==> src/rtl/uart_pkg.sv <==
// ---------------------------------------------------------------------------
// uart_pkg
// Shared definitions for the UART receive path: receiver FSM state encoding,
// the default bit period and the data width.
// No ports (package).
// ---------------------------------------------------------------------------
package uart_pkg;

  // 100 MHz system clock / 115200 baud
  localparam int CLKS_PER_BIT_DEFAULT = 868;
  localparam int UART_DATA_W          = 8;

  typedef enum logic [2:0] {
    S_IDLE,
    S_START,
    S_DATA,
    S_STOP,
    S_BREAK
  } uart_rx_state_t;

endpackage

==> src/rtl/uart_rx_tlb_if.sv <==
// ---------------------------------------------------------------------------
// uart_rx_tlb_if
// Bundles the serial line, the command-FIFO write port and the status pulses
// of the UART receiver.
//   rx_data          serial line, idle high, asynchronous to clk
//   rx_fifo_wr_data  received byte
//   rx_fifo_wr_en    one-cycle write strobe for rx_fifo_wr_data
//   rx_fifo_full     FIFO cannot accept a write this cycle
//   rx_frame_err     one-cycle pulse: stop bit sampled low
//   rx_overrun       one-cycle pulse: good byte dropped, FIFO full
//   rx_busy          receiver FSM not idle
// Modports: slave = receiver side, master = line driver / FIFO side.
// ---------------------------------------------------------------------------
interface uart_rx_tlb_if;
  import uart_pkg::*;

  logic                   rx_data;
  logic [UART_DATA_W-1:0] rx_fifo_wr_data;
  logic                   rx_fifo_wr_en;
  logic                   rx_fifo_full;
  logic                   rx_frame_err;
  logic                   rx_overrun;
  logic                   rx_busy;

  modport slave (
    input  rx_data,
    input  rx_fifo_full,
    output rx_fifo_wr_data,
    output rx_fifo_wr_en,
    output rx_frame_err,
    output rx_overrun,
    output rx_busy
  );

  modport master (
    output rx_data,
    output rx_fifo_full,
    input  rx_fifo_wr_data,
    input  rx_fifo_wr_en,
    input  rx_frame_err,
    input  rx_overrun,
    input  rx_busy
  );

endinterface

==> src/rtl/sync_bit.sv <==
// ---------------------------------------------------------------------------
// sync_bit
// Multi-flop synchronizer for a single asynchronous bit. Flops reset to 1 so
// an idle-high serial line looks idle straight out of reset.
//   clk   system clock
//   rst   asynchronous active-high reset
//   i_d   asynchronous input
//   o_q   synchronized output (SYNC_STAGES cycles of latency)
// ---------------------------------------------------------------------------
module sync_bit #(
  parameter int SYNC_STAGES = 2
) (
  input  logic clk,
  input  logic rst,
  input  logic i_d,
  output logic o_q
);

  logic [SYNC_STAGES-1:0] r_sync;

  // NOTE: non-blocking (<=) in clocked blocks so every flop samples the
  // pre-edge value of its neighbour; blocking here would collapse the chain.
  always_ff @(posedge clk or posedge rst) begin
    if (rst) begin
      // NOTE: reset to the idle level (1), not 0, so leaving reset never
      // presents a false start bit to the receiver.
      r_sync <= '1;
    end else begin
      r_sync <= {r_sync[SYNC_STAGES-2:0], i_d};
    end
  end

  assign o_q = r_sync[SYNC_STAGES-1];

endmodule

==> src/rtl/uart_rx_tlb.sv <==
// ---------------------------------------------------------------------------
// uart_rx_tlb
// 8N1 UART receiver feeding a command FIFO. The line is synchronized, the
// start bit is confirmed at its middle, data and stop bits are sampled at
// their middles, and the result is reported as a single-cycle write,
// framing-error or overrun pulse.
//   clk  system clock (rising edge)
//   rst  asynchronous active-high reset
//   bus  uart_rx_tlb_if.slave (serial line, FIFO write port, status)
// ---------------------------------------------------------------------------
module uart_rx_tlb
  import uart_pkg::*;
#(
  parameter int CLKS_PER_BIT = CLKS_PER_BIT_DEFAULT,
  parameter int SYNC_STAGES  = 2
) (
  input  logic          clk,
  input  logic          rst,
  uart_rx_tlb_if.slave  bus
);

  localparam int TIMER_W = $clog2(CLKS_PER_BIT);
  localparam logic [TIMER_W-1:0] HALF_BIT_M1 = TIMER_W'(CLKS_PER_BIT / 2 - 1);
  localparam logic [TIMER_W-1:0] FULL_BIT_M1 = TIMER_W'(CLKS_PER_BIT - 1);
  localparam logic [2:0]         LAST_IDX    = 3'(UART_DATA_W - 1);

  logic                   w_rx_s;

  uart_rx_state_t         r_state,    w_state_nxt;
  logic [TIMER_W-1:0]     r_timer,    w_timer_nxt;
  logic [2:0]             r_idx,      w_idx_nxt;
  logic [UART_DATA_W-1:0] r_shift,    w_shift_nxt;
  logic [UART_DATA_W-1:0] r_wr_data,  w_wr_data_nxt;
  logic                   r_wr_en,    w_wr_en_nxt;
  logic                   r_frame_err, w_frame_err_nxt;
  logic                   r_overrun,  w_overrun_nxt;
  logic                   w_bit_end;
  logic [TIMER_W-1:0]     w_timer_inc;

  sync_bit #(
    .SYNC_STAGES (SYNC_STAGES)
  ) u_sync (
    .clk (clk),
    .rst (rst),
    .i_d (bus.rx_data),
    .o_q (w_rx_s)
  );

  assign w_bit_end   = (r_timer == FULL_BIT_M1);
  assign w_timer_inc = r_timer + TIMER_W'(1);

  // State register and all datapath registers
  always_ff @(posedge clk or posedge rst) begin
    if (rst) begin
      r_state     <= S_IDLE;
      r_timer     <= '0;
      r_idx       <= '0;
      r_shift     <= '0;
      r_wr_data   <= '0;
      r_wr_en     <= 1'b0;
      r_frame_err <= 1'b0;
      r_overrun   <= 1'b0;
    end else begin
      r_state     <= w_state_nxt;
      r_timer     <= w_timer_nxt;
      r_idx       <= w_idx_nxt;
      r_shift     <= w_shift_nxt;
      r_wr_data   <= w_wr_data_nxt;
      r_wr_en     <= w_wr_en_nxt;
      r_frame_err <= w_frame_err_nxt;
      r_overrun   <= w_overrun_nxt;
    end
  end

  // Next-state and next-datapath logic
  always_comb begin
    // NOTE: every output of this block gets a default first; a path that
    // skips an assignment would otherwise infer a latch.
    w_state_nxt     = r_state;
    w_timer_nxt     = r_timer;
    w_idx_nxt       = r_idx;
    w_shift_nxt     = r_shift;
    w_wr_data_nxt   = r_wr_data;
    w_wr_en_nxt     = 1'b0;
    w_frame_err_nxt = 1'b0;
    w_overrun_nxt   = 1'b0;

    unique case (r_state)
      S_IDLE: begin
        w_timer_nxt = '0;
        if (!w_rx_s) begin
          w_state_nxt = S_START;
        end
      end

      S_START: begin
        // Confirm the start bit at its middle; a high line here was a glitch.
        if (r_timer == HALF_BIT_M1) begin
          w_timer_nxt = '0;
          w_idx_nxt   = '0;
          w_state_nxt = w_rx_s ? S_IDLE : S_DATA;
        end else begin
          w_timer_nxt = w_timer_inc;
        end
      end

      S_DATA: begin
        // Timer was cleared mid start bit, so each wrap lands mid data bit.
        if (w_bit_end) begin
          w_timer_nxt        = '0;
          w_shift_nxt[r_idx] = w_rx_s;
          w_idx_nxt          = r_idx + 3'd1;
          if (r_idx == LAST_IDX) begin
            w_state_nxt = S_STOP;
          end
        end else begin
          w_timer_nxt = w_timer_inc;
        end
      end

      S_STOP: begin
        // Sample mid stop bit and return early so a back-to-back start edge
        // half a bit later is still seen from IDLE.
        if (w_bit_end) begin
          w_timer_nxt = '0;
          if (w_rx_s) begin
            w_state_nxt = S_IDLE;
            if (bus.rx_fifo_full) begin
              w_overrun_nxt = 1'b1;
            end else begin
              w_wr_en_nxt   = 1'b1;
              w_wr_data_nxt = r_shift;
            end
          end else begin
            w_frame_err_nxt = 1'b1;
            w_state_nxt     = S_BREAK;
          end
        end else begin
          w_timer_nxt = w_timer_inc;
        end
      end

      S_BREAK: begin
        // Wait out a held-low line (break) before hunting for a new start.
        w_timer_nxt = '0;
        if (w_rx_s) begin
          w_state_nxt = S_IDLE;
        end
      end

      default: begin
        w_state_nxt = S_IDLE;
        w_timer_nxt = '0;
      end
    endcase
  end

  assign bus.rx_fifo_wr_data = r_wr_data;
  assign bus.rx_fifo_wr_en   = r_wr_en;
  assign bus.rx_frame_err    = r_frame_err;
  assign bus.rx_overrun      = r_overrun;
  assign bus.rx_busy         = (r_state != S_IDLE);

endmodule

==> src/flat_wrapper.sv <==
// flat-port wrapper written by rule: the top's interface ports become plain ports
module uart_rx_tlb_flat import uart_pkg::*;
#(
  parameter int CLKS_PER_BIT = CLKS_PER_BIT_DEFAULT,
  parameter int SYNC_STAGES  = 2
)
  (clk, rst, bus_rx_data, bus_rx_fifo_full, bus_rx_fifo_wr_data, bus_rx_fifo_wr_en, bus_rx_frame_err, bus_rx_overrun, bus_rx_busy);
  uart_rx_tlb_if bus_i ();
  input  logic clk;
  input  logic rst;
  input wire logic [$bits(bus_i.rx_data)-1:0] bus_rx_data;
  input wire logic [$bits(bus_i.rx_fifo_full)-1:0] bus_rx_fifo_full;
  output wire logic [$bits(bus_i.rx_fifo_wr_data)-1:0] bus_rx_fifo_wr_data;
  output wire logic [$bits(bus_i.rx_fifo_wr_en)-1:0] bus_rx_fifo_wr_en;
  output wire logic [$bits(bus_i.rx_frame_err)-1:0] bus_rx_frame_err;
  output wire logic [$bits(bus_i.rx_overrun)-1:0] bus_rx_overrun;
  output wire logic [$bits(bus_i.rx_busy)-1:0] bus_rx_busy;
  assign bus_i.rx_data = bus_rx_data;
  assign bus_i.rx_fifo_full = bus_rx_fifo_full;
  assign bus_rx_fifo_wr_data = bus_i.rx_fifo_wr_data;
  assign bus_rx_fifo_wr_en = bus_i.rx_fifo_wr_en;
  assign bus_rx_frame_err = bus_i.rx_frame_err;
  assign bus_rx_overrun = bus_i.rx_overrun;
  assign bus_rx_busy = bus_i.rx_busy;
  uart_rx_tlb #(.CLKS_PER_BIT(CLKS_PER_BIT), .SYNC_STAGES(SYNC_STAGES)) u_core (.clk(clk), .rst(rst), .bus(bus_i));
endmodule
==> config.mk <==
export PLATFORM = ihp-sg13g2
export DESIGN_NAME = uart_rx_tlb_flat
export DESIGN_NICKNAME = d
export VERILOG_FILES = /design/src/rtl/uart_pkg.sv /design/src/rtl/uart_rx_tlb_if.sv /design/src/rtl/sync_bit.sv /design/src/rtl/uart_rx_tlb.sv /design/src/flat_wrapper.sv
export SDC_FILE = /design/constraint.sdc
export NUM_CORES = 1
export LEC_CHECK = 0
export ABC_CLOCK_PERIOD_IN_PS = 3100
export BUFFER_PORTS_ARGS = -buffer_cell sg13g2_buf_2
export CORE_UTILIZATION = 30
export DETAILED_ROUTE_END_ITERATION = 7
export HOLD_SLACK_MARGIN = 0.1
export SLEW_MARGIN = 15
export SYNTH_ARGS = -nofsm -noshare
export SYNTH_HDL_FRONTEND = slang
export SYNTH_SLANG_ARGS = --single-unit
==> constraint.sdc <==
create_clock -name clk -period 3.1 [get_ports clk]
set_input_delay 0.155 -clock clk [delete_from_list [all_inputs] [get_ports clk]]
set_output_delay 0.155 -clock clk [all_outputs]
set_load 0.1 [all_outputs]
==> impl_metrics.ini, run 1 <==
[status]
outcome = finished clean

[synthesis]
yosysWarnings = 1
ys_types = 29
syn-cell-area_um2 = 3270
synth_area_leader_cell = dfrbpq_1
netlist_instances = 166
syn_avg_cell_area_um2 = 19.7
postSynthNetCount = 170
synth_seq_cells = 37
synth_top_area_share = 0.554
yosys-top-cells-area = dfrbpq_1 (55%), mux2_1 (8.9%), nor3_1 (4.2%)
seq_area_frac_synth = 0.554

[pwr]
peakVddDrop_mv = 1.53
powerDensity_nw_per_um2 = 293
p_leak_uw = 0.458

[worst_setup_path]
rrSetupSlack_ns = 1.67
crit_arrival_ns = 1.54
crit_path_end_kind = register
critical_path_class = register to register
crit_path_max_fanout = 8
crit_required_ns = 3.20
reg2reg_from = u_core.r_timer[0]$_DFF_PP0_
rr_endpoint = u_core.bus.rx_fifo_wr_data[6]$_DFFE_PP0P_
crit_path_start_kind = register
reg2reg_depth = 4

[clock_tree]
clock_path_buffers = 2
clkTransAtPathRegs_ns = 0.04
cts_tree = built
ctsResizeCount = 0
numClockSinks = 37
insertion_delay_ns = 0.23
cts_made_buffers = 9
h-tree-depth = 3
cts_root_buf = buf_4

[layout]
area_growth_pct = 8.65
final_layout_size_suffix_gt1_frac = 0.164
nNetsFinal = 198
diodes = 0

[placed_design]
dp_hpwl_um = 3640
pre_cts_ws_ns = 1.65
io_buffers = 15
gp_congestion = 0.450

[sta]
setup_viol = 0
tns_ns = 0
slew_headroom = 0.811
max_freq_ghz = 0.697
tightest_slew_ns = 0.474
period_minus_slack_ns = 1.43
hold_viol_final = 0
report.final.slew_viol_count = 0
rsz0062_at_grt = false
setup_ws_ns = 1.67
drv_fanout = 0
finalCritPeriodShare = 0.463
final.setup_skew_ns = 0.00605

[worst_hold_path]
whs_endpoint = u_core.u_sync.r_sync[1]$_DFF_PP1_
holdPathStages = 0
hold_start = u_core.u_sync.r_sync[0]$_DFF_PP1_
hold_path_class = register to register

[floorplanning]
ios = 16
start_util = 0.308
die_area_um2 = 19400
tapCellCount = 0
core-area_um2 = 10600
die-height_um = 139
rows = 27
die_w_um = 139

[global_routing]
grt_pass1_vias = 1343
gr-total-overflow = 0
gr-usage-all-layers = 0.0385
antenna_found_initial = 0
grt_pass1_wl_um = 8220
grt_max_degree = 9

[detailed_routing]
ant_nets = 0
drc_errors = 0
vias = 1299
avgViaCountPerCell = 6.66
drt_iter0_drc = 59
wl_per_cell_um = 25.6
routed_wl_um = 5000
firstDrtPassIters = 5

[job]
max_cap_viol_count = 0
## through the flow
step	utilization	cells	hold slack (ns)	power (uW)	cell area [um^2]
finish	0.335	195	0.196	1040	3560
global route	0.335	195	0.200	1090	3560
detailed placement	0.318	181	0.186	826	3380
global placement	0.318	181	0.185	825	3380
floorplan	-	166	0.184	811	3270
CTS	0.335	195	0.197	1050	3560
## critical path, cell delays in order (launching register included)
cell and delay, ns:
dfrbpq_1 0.25, nand2_2 0.09, nor4_2 0.25, nand3_1 0.49, mux2_1 0.23
## registers in the layout, summed over array words and instances, names as in the netlist
register and flops:
u_core.bus.rx_frame_err 1, u_core.bus.rx_fifo_wr_data 8, u_core.r_timer 10, u_core.r_state 3, u_core.bus.rx_fifo_wr_en 1, u_core.bus.rx_overrun 1, u_core.u_sync.r_sync 2, u_core.r_idx 3
u_core.r_shift 8
## cell type report
type | instances | area (um^2)
clock buffer | 9 | 131
inverter | 10 | 54.4
clock inverter | 3 | 16.3
fill | 677 | 7070
sequential | 37 | 1810
timing repair buffer | 25 | 227
multi-input combinational | 111 | 1320
## power breakdown
part / switching [uW] / internal, uW
clock network: 111 / 109
registers: 39.3 / 702
logic: 42.5 / 37.2
## kinds of logic (layout without fill, tap and decap cells)
family | Yosys count | in the layout | share of synthesized area
compound gates | 10 | 10 | 0.0377
xor+xnor | 9 | 9 | 0.0399
buf+inv | 18 | 47 | 0.0443
flops | 37 | 37 | 0.554
mux | 16 | 16 | 0.0887
simple gates | 76 | 76 | 0.236
## worst max-delay path by stage
stage	start	to	slack, ns	cells after the start
after CTS	u_core.r_timer[0]$_DFF_PP0_	u_core.bus.rx_fifo_wr_data[6]$_DFFE_PP0P_	1.64	4
after global placement	u_core.r_timer[6]$_DFF_PP0_	u_core.bus.rx_fifo_wr_data[1]$_DFFE_PP0P_	1.69	4
after detailed placement	u_core.r_timer[6]$_DFF_PP0_	u_core.bus.rx_fifo_wr_data[0]$_DFFE_PP0P_	1.65	4
after global routing	u_core.r_timer[0]$_DFF_PP0_	u_core.bus.rx_fifo_wr_data[6]$_DFFE_PP0P_	1.51	4
final	u_core.r_timer[0]$_DFF_PP0_	u_core.bus.rx_fifo_wr_data[6]$_DFFE_PP0P_	1.67	4
after floorplan	u_core.r_timer[0]$_DFF_PP0_	u_core.r_shift[4]$_DFFE_PP0P_	2.05	5
## placed cells by master (no fill, tap or decap)
cell type | synthesis | final
dfrbpq_1 | 37 | 37
mux2_1 | 16 | 16
nor3_1 | 15 | 15
buf_2 | 1 | 15
inv_1 | 10 | 13
nand4_1 | 9 | 9
buf_4 | 2 | 9
nor2_1 | 8 | 8
nand3_1 | 8 | 8
buf_1 | 4 | 8
xor2_1 | 7 | 7
nor4_1 | 6 | 6
nand2_1 | 5 | 5
nand2b_1 | 4 | 4
a221oi_1 | 4 | 4
nand2_2 | 3 | 3
nor4_2 | 3 | 3
or2_1 | 3 | 3
and2_1 | 3 | 3
a21oi_1 | 3 | 3
and4_1 | 3 | 3
a21o_1 | 3 | 3
xnor2_1 | 2 | 2
or3_1 | 2 | 2
dlygate4sd3_1 | 0 | 2
or4_1 | 1 | 1
nor2b_2 | 1 | 1
nor2b_1 | 1 | 1
nor2_2 | 1 | 1
## metal layers
| layer | share of wire | up-vias | global-route usage | wire, um |
|---|---|---|---|---|
| Metal5 | 0.0028 | - | 0 | 14 |
| Metal4 | 0.028 | 4 | 0 | 142 |
| Metal3 | 0.45 | 34 | 0.0629 | 2240 |
| Metal2 | 0.52 | 580 | 0.0946 | 2610 |
| Metal1 | - | 681 | - | - |
## cells in the mapped netlist, drive strengths merged
| library cell | count |
|---|---|
| dfrbpq | 37 |
| mux2 | 16 |
| nor3 | 15 |
| inv | 10 |
| nand4 | 9 |
| nor2 | 9 |
| nor4 | 9 |
| buf | 8 |
| nand2 | 8 |
| nand3 | 8 |
| xor2 | 7 |
| a221oi | 4 |
| nand2b | 4 |
| a21o | 3 |
| a21oi | 3 |
| and2 | 3 |
| and4 | 3 |
| or2 | 3 |
| nor2b | 2 |
| or3 | 2 |
| xnor2 | 2 |
| or4 | 1 |
## repair_timing
item                                    CTS  global route
endpoints found under the setup margin    0             0
hold endpoints to repair                  3             0
setup buffers                             0             0
hold buffers                              2             0
(Power assumes the default switching activity.)
==> inputs of run 2 (changes only) <==
--- a/config.mk
+++ b/config.mk
@@ -5,7 +5,7 @@
 export SDC_FILE = /design/constraint.sdc
 export NUM_CORES = 1
 export LEC_CHECK = 0
-export ABC_CLOCK_PERIOD_IN_PS = 3100
+export ABC_CLOCK_PERIOD_IN_PS = 1200
 export BUFFER_PORTS_ARGS = -buffer_cell sg13g2_buf_2
 export CORE_UTILIZATION = 30
 export DETAILED_ROUTE_END_ITERATION = 7
==> constraint.sdc (replaced) <==
create_clock -name clk -period 1.2 [get_ports clk]
set_input_delay 0.06 -clock clk [delete_from_list [all_inputs] [get_ports clk]]
set_output_delay 0.06 -clock clk [all_outputs]
set_load 0.1 [all_outputs]
==> impl_metrics.ini, run 2 (synthesis results as in run 1) <==
[pwr]
powerDensity_nw_per_um2 = 731
power_frac_seq = 0.700
power.internal_uw = 2210
combinationalPowerShare = 0.091
swShare = 0.182
peakVddDrop_mv = 4.20
p_leak_uw = 0.447
p_switching_uw = 493
clkPwrFrac = 0.209

[layout]
largest_reg_flops = 10
final_common_cell = dfrbpq_1
regMostFlops = u_core.r_timer
fillCellCount = 686
most-common-layout-cells = dfrbpq_1 (36), buf_2 (20), buf_1 (18), mux2_1 (16), nor3_1 (15)
area_growth_pct = 12.7
diodes = 0
nNetsFinal = 214
final_layout_size_suffix_gt1_frac = 0.185

[sta]
drv_fanout = 0
finalCritPeriodShare = 0.938
report.final.slew_viol_count = 0
tns_ns = 0
slew_headroom = 0.889
max_freq_ghz = 0.888
period_minus_slack_ns = 1.13
setup_ws_ns = 0.0738
hold_viol_final = 0
rsz0062_at_grt = false
final.setup_skew_ns = 0.00523
setup_viol = 0
tightest_slew_ns = 0.278

[floorplanning]
die_w_um = 139
tapCellCount = 0
start_util = 0.308
core-area_um2 = 10600
die_area_um2 = 19400
ios = 16
die-height_um = 139
rows = 27

[worst_setup_path]
critical_path_class = register to register
crit_arrival_ns = 1.24
crit_path_start_kind = register
crit_required_ns = 1.31
rrSetupSlack_ns = 0.07
crit_path_max_fanout = 7
crit_path_end_kind = register

[clock_tree]
cts_made_buffers = 9
numClockSinks = 37
clkTransAtPathRegs_ns = 0.04
clock_path_buffers = 2
cts_tree = built
h-tree-depth = 3
cts_root_buf = buf_4
insertion_delay_ns = 0.23

[global_routing]
grt_max_degree = 9
gr-usage-all-layers = 0.0380
antenna_found_initial = 0
grt_pass1_wl_um = 8020
grt_pass1_vias = 1349
gr-total-overflow = 0

[status]
outcome = finished clean

[detailed_routing]
vias = 1321
drt_iter0_drc = 73
routed_wl_um = 5040
wl_metal2_um = 2710
dr_wl_metal3_um = 2260
drc_errors = 0
wl_per_cell_um = 23.9
ant_nets = 0
dr.max_layer_used = Metal5
route.metal4.wl_um = 60
firstDrtPassIters = 4
avgViaCountPerCell = 6.26

[placed_design]
dp_hpwl_um = 3740
io_buffers = 15
gp_congestion = 0.450
pre_cts_ws_ns = 0.0474

[worst_hold_path]
hold_path_class = input port to asynchronous set/reset pin

[job]
max_cap_viol_count = 0
-- run 2: cell count changes in the layout (fill, tap and decap cells not counted) --
cell and delta:
buf_1 +10, buf_2 +5, dfrbpq_2 +1, dfrbpq_1 -1
buf_4 +1
-- run 2: power by group through the flow --
stage	combinational [uW]	sequential, uW	clock (uW)
after floorplan	185	1910	0
after global placement	241	1910	0
after detailed placement	241	1910	0
after CTS	248	1890	577
after global routing	278	1900	640
final	246	1890	564
-- run 2: final timing paths --
kind	end	cells past startpoint	startpoint
min reg2reg	u_core.u_sync.r_sync[1]$_DFF_PP1_	0	u_core.u_sync.r_sync[0]$_DFF_PP1_
min	u_core.r_shift[0]$_DFFE_PP0P_	2	rst
max reg2reg	u_core.r_shift[4]$_DFFE_PP0P_	4	u_core.r_timer[1]$_DFF_PP0_
max	u_core.r_shift[4]$_DFFE_PP0P_	4	u_core.r_timer[1]$_DFF_PP0_
max in group asynchronous	u_core.u_sync.r_sync[0]$_DFF_PP1_	4	rst
min in group clk	u_core.u_sync.r_sync[1]$_DFF_PP1_	0	u_core.u_sync.r_sync[0]$_DFF_PP1_
-- run 2: per-stage QoR --
step                       util  area (um^2)  power [uW]  std cells  hold WS (ns)
after floorplan               -         3270        2090        166         0.111
after global placement    0.325         3460        2150        191         0.170
after detailed placement  0.325         3460        2150        191         0.173
after CTS                 0.342         3640        2710        205         0.110
after global routing      0.347         3690        2820        211         0.113
final                     0.347         3690        2700        211         0.103
-- run 2: critical path: stages, from the launching register on --
cell	delay, ns
dfrbpq_2	0.21
nand2_2	0.09
or4_1	0.30
nor4_1	0.21
mux2_1	0.20
-- run 2: cell type report --
| class | count | area, um^2 | area share |
|---|---|---|---|
| sequential | 37 | 1810 | 0.492 |
| multi-input combinational | 111 | 1320 | 0.356 |
| timing repair buffer | 41 | 359 | 0.0973 |
| clock buffer | 9 | 131 | 0.0354 |
| inverter | 10 | 54.4 | 0.0147 |
| clock inverter | 3 | 16.3 | 0.00442 |
-- run 2: metal layers --
layer / global-route usage / up-vias
Metal1: - / 714
Metal2: 0.0908 / 583
Metal3: 0.0642 / 21
Metal4: 0 / 3
Metal5: 0 / -
-- run 2: timing repair --
action,CTS,global route
hold endpoints to repair,3,0
resized for setup,0,2
hold buffers,2,0
setup buffers,0,6
setup endpoints to repair,0,12
